`src/rtl/instr_fetch_unit.sv`:
```
// rtl/instr_fetch_unit.sv - instruction fetch stage: PC, credit-limited imem requests, response FIFO, redirect flush
//
// Purpose:
//   Holds the fetch PC and issues in-order word requests to instruction memory.
//   Returned words are buffered in a FIFO_DEPTH-entry FIFO and handed to decode
//   with a valid/ready handshake. A redirect flushes the FIFO and drops every
//   response still in flight.
//
// Ports:
//   clk, reset                      single clock, synchronous active-high reset
//   imem_req_valid/addr/ready       fetch request channel (word-aligned address)
//   imem_rsp_valid/data             in-order response channel, no backpressure
//   redirect, redirect_pc           branch/jump taken, refetch from redirect_pc
//   instr_valid/instr/instr_pc      FIFO head to decode (NOP when empty)
//   instr_ready                     decode consumes the head
//   op, funct3, funct7b5            field slices of instr for the controller
//
// Optional feature (macro FETCH_PERF_CNT_EN):
//   fetch_stall_cnt  saturating count of cycles decode wanted a word but had none
//   redirect_cnt     saturating count of redirect cycles

module instr_fetch_unit #(
  parameter logic [31:0] RESET_PC   = 32'h0000_0000,
  parameter int unsigned FIFO_DEPTH = 2
) (
  input  logic        clk,
  input  logic        reset,
  output logic        imem_req_valid,
  output logic [31:0] imem_req_addr,
  input  logic        imem_req_ready,
  input  logic        imem_rsp_valid,
  input  logic [31:0] imem_rsp_data,
  input  logic        redirect,
  input  logic [31:0] redirect_pc,
  output logic        instr_valid,
  output logic [31:0] instr,
  output logic [31:0] instr_pc,
  input  logic        instr_ready,
  output logic [6:0]  op,
  output logic [2:0]  funct3,
`ifdef FETCH_PERF_CNT_EN
  output logic [31:0] fetch_stall_cnt,
  output logic [15:0] redirect_cnt,
`endif
  output logic        funct7b5
);

  localparam int unsigned PW  = $clog2(FIFO_DEPTH);
  localparam int unsigned CW  = $clog2(FIFO_DEPTH + 1);
  localparam logic [31:0] NOP = 32'h0000_0013;

  logic [31:0]   r_fetch_pc;
  logic [31:0]   r_resp_pc;
  logic [CW-1:0] r_count;
  logic [CW-1:0] r_outst;
  logic [CW-1:0] r_drop;
  logic [PW-1:0] r_rd_ptr;
  logic [PW-1:0] r_wr_ptr;
  logic [31:0]   r_word [FIFO_DEPTH];
  logic [31:0]   r_pc   [FIFO_DEPTH];

  logic          w_credit;
  logic          w_req_fire;
  logic          w_push;
  logic          w_pop;
  logic [31:0]   w_redirect_pc;
  logic          w_unused;

  // Buffered plus in-flight words never exceed the FIFO size, so every
  // response always has a slot waiting for it.
  assign w_credit       = (32'(r_count) + 32'(r_outst)) < FIFO_DEPTH;
  assign imem_req_valid = !reset && !redirect && w_credit;
  assign imem_req_addr  = r_fetch_pc;
  assign w_req_fire     = imem_req_valid && imem_req_ready;

  // A response landing in the redirect cycle belongs to the old stream.
  assign w_push = imem_rsp_valid && (r_drop == '0) && !redirect;

  assign instr_valid = (r_count != '0);
  assign w_pop       = instr_valid && instr_ready && !redirect;
  assign instr       = instr_valid ? r_word[r_rd_ptr] : NOP;
  // When empty, report the PC the next buffered word will carry.
  assign instr_pc    = instr_valid ? r_pc[r_rd_ptr] : r_resp_pc;

  assign op       = instr[6:0];
  assign funct3   = instr[14:12];
  assign funct7b5 = instr[30];

  assign w_redirect_pc = {redirect_pc[31:2], 2'b00};
  assign w_unused      = &{1'b0, redirect_pc[1:0]};

  always_ff @(posedge clk) begin
    if (reset) begin
      r_fetch_pc <= RESET_PC;
      r_resp_pc  <= RESET_PC;
      r_count    <= '0;
      r_outst    <= '0;
      r_drop     <= '0;
      r_rd_ptr   <= '0;
      r_wr_ptr   <= '0;
    end else begin
      // Every response retires one outstanding request, dropped or not.
      r_outst <= r_outst + CW'(w_req_fire) - CW'(imem_rsp_valid);
      if (redirect) begin
        r_fetch_pc <= w_redirect_pc;
        r_resp_pc  <= w_redirect_pc;
        // Everything still in flight after this edge is stale.
        r_drop     <= r_outst - CW'(imem_rsp_valid);
        r_count    <= '0;
        r_rd_ptr   <= '0;
        r_wr_ptr   <= '0;
      end else begin
        if (w_req_fire) begin
          r_fetch_pc <= r_fetch_pc + 32'd4;
        end
        if (imem_rsp_valid && (r_drop != '0)) begin
          r_drop <= r_drop - CW'(1);
        end
        if (w_push) begin
          r_resp_pc <= r_resp_pc + 32'd4;
          r_wr_ptr  <= r_wr_ptr + PW'(1);
        end
        if (w_pop) begin
          r_rd_ptr <= r_rd_ptr + PW'(1);
        end
        r_count <= r_count + CW'(w_push) - CW'(w_pop);
      end
    end
  end

  always_ff @(posedge clk) begin
    if (!reset && w_push) begin
      r_word[r_wr_ptr] <= imem_rsp_data;
      r_pc[r_wr_ptr]   <= r_resp_pc;
    end
  end

  always_ff @(posedge clk) begin
    if (!reset && w_push) begin
      assert (32'(r_count) < FIFO_DEPTH);
    end
  end

`ifdef FETCH_PERF_CNT_EN
  logic [31:0] r_stall_cnt;
  logic [15:0] r_redir_cnt;

  always_ff @(posedge clk) begin
    if (reset) begin
      r_stall_cnt <= '0;
      r_redir_cnt <= '0;
    end else begin
      if (instr_ready && !instr_valid && (r_stall_cnt != '1)) begin
        r_stall_cnt <= r_stall_cnt + 32'd1;
      end
      if (redirect && (r_redir_cnt != '1)) begin
        r_redir_cnt <= r_redir_cnt + 16'd1;
      end
    end
  end

  assign fetch_stall_cnt = r_stall_cnt;
  assign redirect_cnt    = r_redir_cnt;
`endif

endmodule

```
`config.mk`:
```
export PLATFORM = asap7
export DESIGN_NAME = instr_fetch_unit
export DESIGN_NICKNAME = d
export VERILOG_FILES = /design/src/rtl/instr_fetch_unit.sv
export SDC_FILE = /design/constraint.sdc
export NUM_CORES = 1
export LEC_CHECK = 0
export BUFFER_PORTS_ARGS = -buffer_cell BUFx2_ASAP7_75t_R
export CELL_PAD_IN_SITES_DETAIL_PLACEMENT = 1
export CELL_PAD_IN_SITES_GLOBAL_PLACEMENT = 1
export CORE_MARGIN = 1.2
export CORE_UTILIZATION = 35
export CORNER = BC
export CTS_CLUSTER_DIAMETER = 50
export DETAILED_ROUTE_END_ITERATION = 6
export PLACE_DENSITY = 0.77
export SLEW_MARGIN = 20
export SYNTH_ARGS = -nofsm -noshare
export SYNTH_HDL_FRONTEND = slang
export SYNTH_SLANG_ARGS = --single-unit
```
`constraint.sdc`:
```
# times in ps, capacitances in fF
create_clock -name clk -period 480 [get_ports clk]
set_input_delay 24 -clock clk [delete_from_list [all_inputs] [get_ports clk]]
set_output_delay 24 -clock clk [all_outputs]
set_load 1 [all_outputs]
```
==> results by stage <==
Floorplanning:
- The floorplan has 75 rows.
- After floorplanning, the core was sized to cover about 410 µm².
- The die is 23.0 µm tall.
- The boundary pin count is 179.
- The floorplan step set the die width to 23.0 µm.
- The initial core utilization is 35.7%.
- The die covers 527 µm².

Clock tree:
- For the worst-skew pair, the clock arrives at the later sink with an insertion delay of 68 ps.
- Clock-pin slew was measured on the worst setup and hold paths at ~17 ps.
- The number of clock buffers added by TritonCTS is 17.
- In this run, post-CTS hold repair placed 173 buffers.
- The number of levels in the clock H-tree is 4.
- Clock tree synthesis selected as its root buffer the cell BUFx4.
- After clock tree synthesis, the repair step resized 0 gates.
- The number of clock sinks is approximately 190.
- The TritonCTS clock tree is done.
- The longest clock path from root to sink contains 2 buffers.
- Post-CTS timing repair inserted 0 buffers for setup.

Synth:
- For this run, the register share of the synthesized area comes to between 30% and 40%.
- After synthesis, the cell types taking the most area are DFFHQNx1 (38%), NAND2x1 (9.8%), AO21x1 (7.1%).
- After synthesis, the netlist uses 37 different library cells.
- Among all cell types in the netlist, the one instantiated most often is DFFHQNx1.
- The share of Yosys cell area claimed by the top area cell type is 38.0%.
- The synthesized netlist occupies a cell area of between 100 and 150 µm².
- Synthesis produced 1219 cells.
- After synthesis, the share of flip-flops with an asynchronous set or reset is 0%.
- The synthesized area per cell is 0.121 µm².
- The predominant post-synthesis flop cell is DFFHQNx1.
- The commonest cells after synthesis are DFFHQNx1 (193), NAND2x1 (165), INVx1 (135).
- For this run, the number of Yosys warnings is 1.
- The number of register bits inferred by synthesis is 193.
- The leading area contributor after synthesis is DFFHQNx1.

Pwr:
- The ratio of total power to cell area is 11100 nW/µm².
- VDD sags by at most 0.00321 V.
- The cell leakage power is 111 nW.

Route:
- In the routed design, unresolved DRC markers number 0.
- The total number of vias is roughly 12000.
- The first-pass iteration count of the detailed router is 4.
- The total length of routed wires is 3810 µm.
- The routed wirelength normalized by instance count is 2.30 µm.
- The number of routed nets with antenna violations is 0.
- Dividing the detail-routed via count by the number of cells gives 7.13.
- The number of DRC violations after detailed-routing iteration 0 is 308.

Timing:
- Dividing the final minimum period by the clock period gives a little over four fifths.
- The count of pins over their slew limit was 0.
- The worst clock skew is 6.06 ps.
- At the pin with the least slew margin, the transition time is 180 ps.
- For the final routed database, the setup TNS stands at 0 ps.
- Setup repair after global routing left no endpoint under its margin.
- Setup violations remaining at the end of the flow were counted as 0.
- The normalized max-slew margin is 43.8%.
- The count of endpoints failing hold in the final timing report is 0.
- Final hold analysis gives a worst-case slack of 3.09 ps.
- The worst path in the final design needs a cycle of around 400 ps, including I/O delays and setup.
- For this run, the top clock speed supported by timing is 2.47 GHz.

Run status:
- The run finished with clean final reports.

Flow run:
- The reported max-cap violation count is 0.

Placement:
- Port buffering added 172 buffers.
- The final estimated routing congestion in global placement is 0.576.
- The HPWL after detailed placement is ~2500 µm.

Final layout:
- The antenna cell count is 0.
- From synthesis to final layout, the design area changed by 20.1%.
- The ratio of cells with drive above 1 in the final layout is 42.6%.
- In the final design database the tool counted 1560 nets.
- Fill cells in the final layout number around 2700.

Worst hold path:
- The worst min-delay path category is in2reg.

Global route:
- The aggregate global-route resource usage is 8.59%.
- The first global-routing pass estimated slightly below 6000 µm of wire.
- The number of global-route vias before repair was 11500.
- Entering global routing, the biggest net connects 55 pins.
- The sum of overflow across all layers after global routing is 0.

Critical path:
- The capturing element type of the critical path is a primary output.
- For flop-to-flop paths, the worst setup slack is 179 ps.
- Along the worst path, the maximum fanout reaches 33.
- For the worst setup path, the data arrival time is approximately 380 ps.
- The worst setup path category is reg2out.
- STA classifies the critical path startpoint as a flop.
- The data required time at the worst endpoint is roughly 460 ps.
-- placed cells by master (no fill, tap or decap), drive strengths merged, types with 2 or more instances in the layout --
cell type | netlist | routed
OR4 | 34 | 34
XNOR2 | 14 | 14
AND2 | 51 | 51
BUF | 108 | 376
AO32 | 30 | 30
AND3 | 13 | 13
AOI21 | 13 | 13
INV | 135 | 142
CKINVDC | 0 | 6
TIELO | 1 | 4
AO21 | 120 | 120
NOR2 | 58 | 58
OA21 | 86 | 86
OR5 | 12 | 12
OA31 | 2 | 2
OAI21 | 33 | 33
OR2 | 17 | 17
OR3 | 42 | 42
AO22 | 4 | 4
NOR3 | 4 | 4
AND5 | 3 | 3
OAI22 | 2 | 2
AOI211 | 2 | 2
OA211 | 67 | 67
DFFHQN | 193 | 193
AND4 | 4 | 4
NAND2 | 166 | 166
AO31 | 2 | 2
-- worst paths after layout --
check,from,to,cells past startpoint
max,r_count[0]$_SDFF_PP0_,instr[2],5
min,imem_rsp_valid,r_outst[1]$_SDFF_PP0_,4
max reg2reg,r_count[0]$_SDFF_PP0_,r_count[0]$_SDFF_PP0_,6
min reg2reg,r_word[1][24]$_DFFE_PP_,r_word[1][24]$_DFFE_PP_,2
-- critical path, stage by stage, from the launching register on --
cell and delay, ps:
DFFHQNx1 58, AND2x2 55, INVx1 74, BUFx3 49
OA211x2 44, BUFx2 17
-- logic make-up after synthesis --
family / after synthesis / synth area share, %
AO/OA/AOI/OAI: 363 / 25.9
XOR/XNOR: 14 / 1.54
buffers and inverters: 243 / 9.50
flip-flops: 193 / 38.0
other: 1 / 0.0296
AND/OR/NAND/NOR: 405 / 25.0
-- area by class of cell --
cell class                      instances  area (µm²)  area share [%]
Tie cell                                4       0.175          0.0984
Clock inverter                         13        2.74            1.54
Multi-Input combinational cell        782        77.7            43.7
Clock buffer                           19        4.24            2.39
Sequential cell                       193        56.3            31.7
Inverter                              135        5.90            3.32
Tap cell                              150        4.37            2.46
Timing Repair Buffer                  357        26.3            14.8
-- state kept, by name, indices dropped and copies added, names as in the netlist, named ones only --
signal and count:
r_rd_ptr 1, r_count 2, r_wr_ptr 1, r_word 64
r_outst 2, imem_req_addr 30, r_pc 60, r_drop 2
r_resp_pc 30
-- metal layers --
| metal | vias to the layer above | track usage, % | routed length (µm) | part of all wire [%] |
|---|---|---|---|---|
| M1 | 4646 | - | - | - |
| M2 | 6466 | 19.3 | 1540 | 40 |
| M3 | 588 | 17.7 | 1850 | 49 |
| M4 | 89 | 2.96 | 334 | 8.8 |
| M5 | 0 | 1.63 | 78 | 2.0 |
| M6 | 0 | 0 | 0 | 0 |
| M7 | - | 0 | 0 | 0 |
-- stage by stage --
stage | power [mW] | utilization (%) | setup slack, ps | std cells | instance area [µm²]
5_1_grt | 2.02 | 42.9 | 52.8 | 1653 | 178
4_1_cts | 1.97 | 42.9 | 73.9 | 1653 | 178
3_5_place_dp | 1.37 | 38.2 | 148 | 1448 | 158
2_1_floorplan | 1.30 | - | 269 | 1222 | 148
6_report | 1.97 | 42.9 | 75.4 | 1653 | 178
3_3_place_gp | 1.37 | 38.2 | 146 | 1448 | 158
-- where the power goes --
part | total, mW | internal [mW] | switching, mW | leakage (nW)
clock network | 0.551 | 0.278 | 0.273 | 5.40
logic | 0.498 | 0.293 | 0.205 | 75.3
registers | 0.916 | 0.822 | 0.0943 | 30.6
total | 1.97 | 1.39 | 0.572 | 111
(Power assumes the default switching activity.)
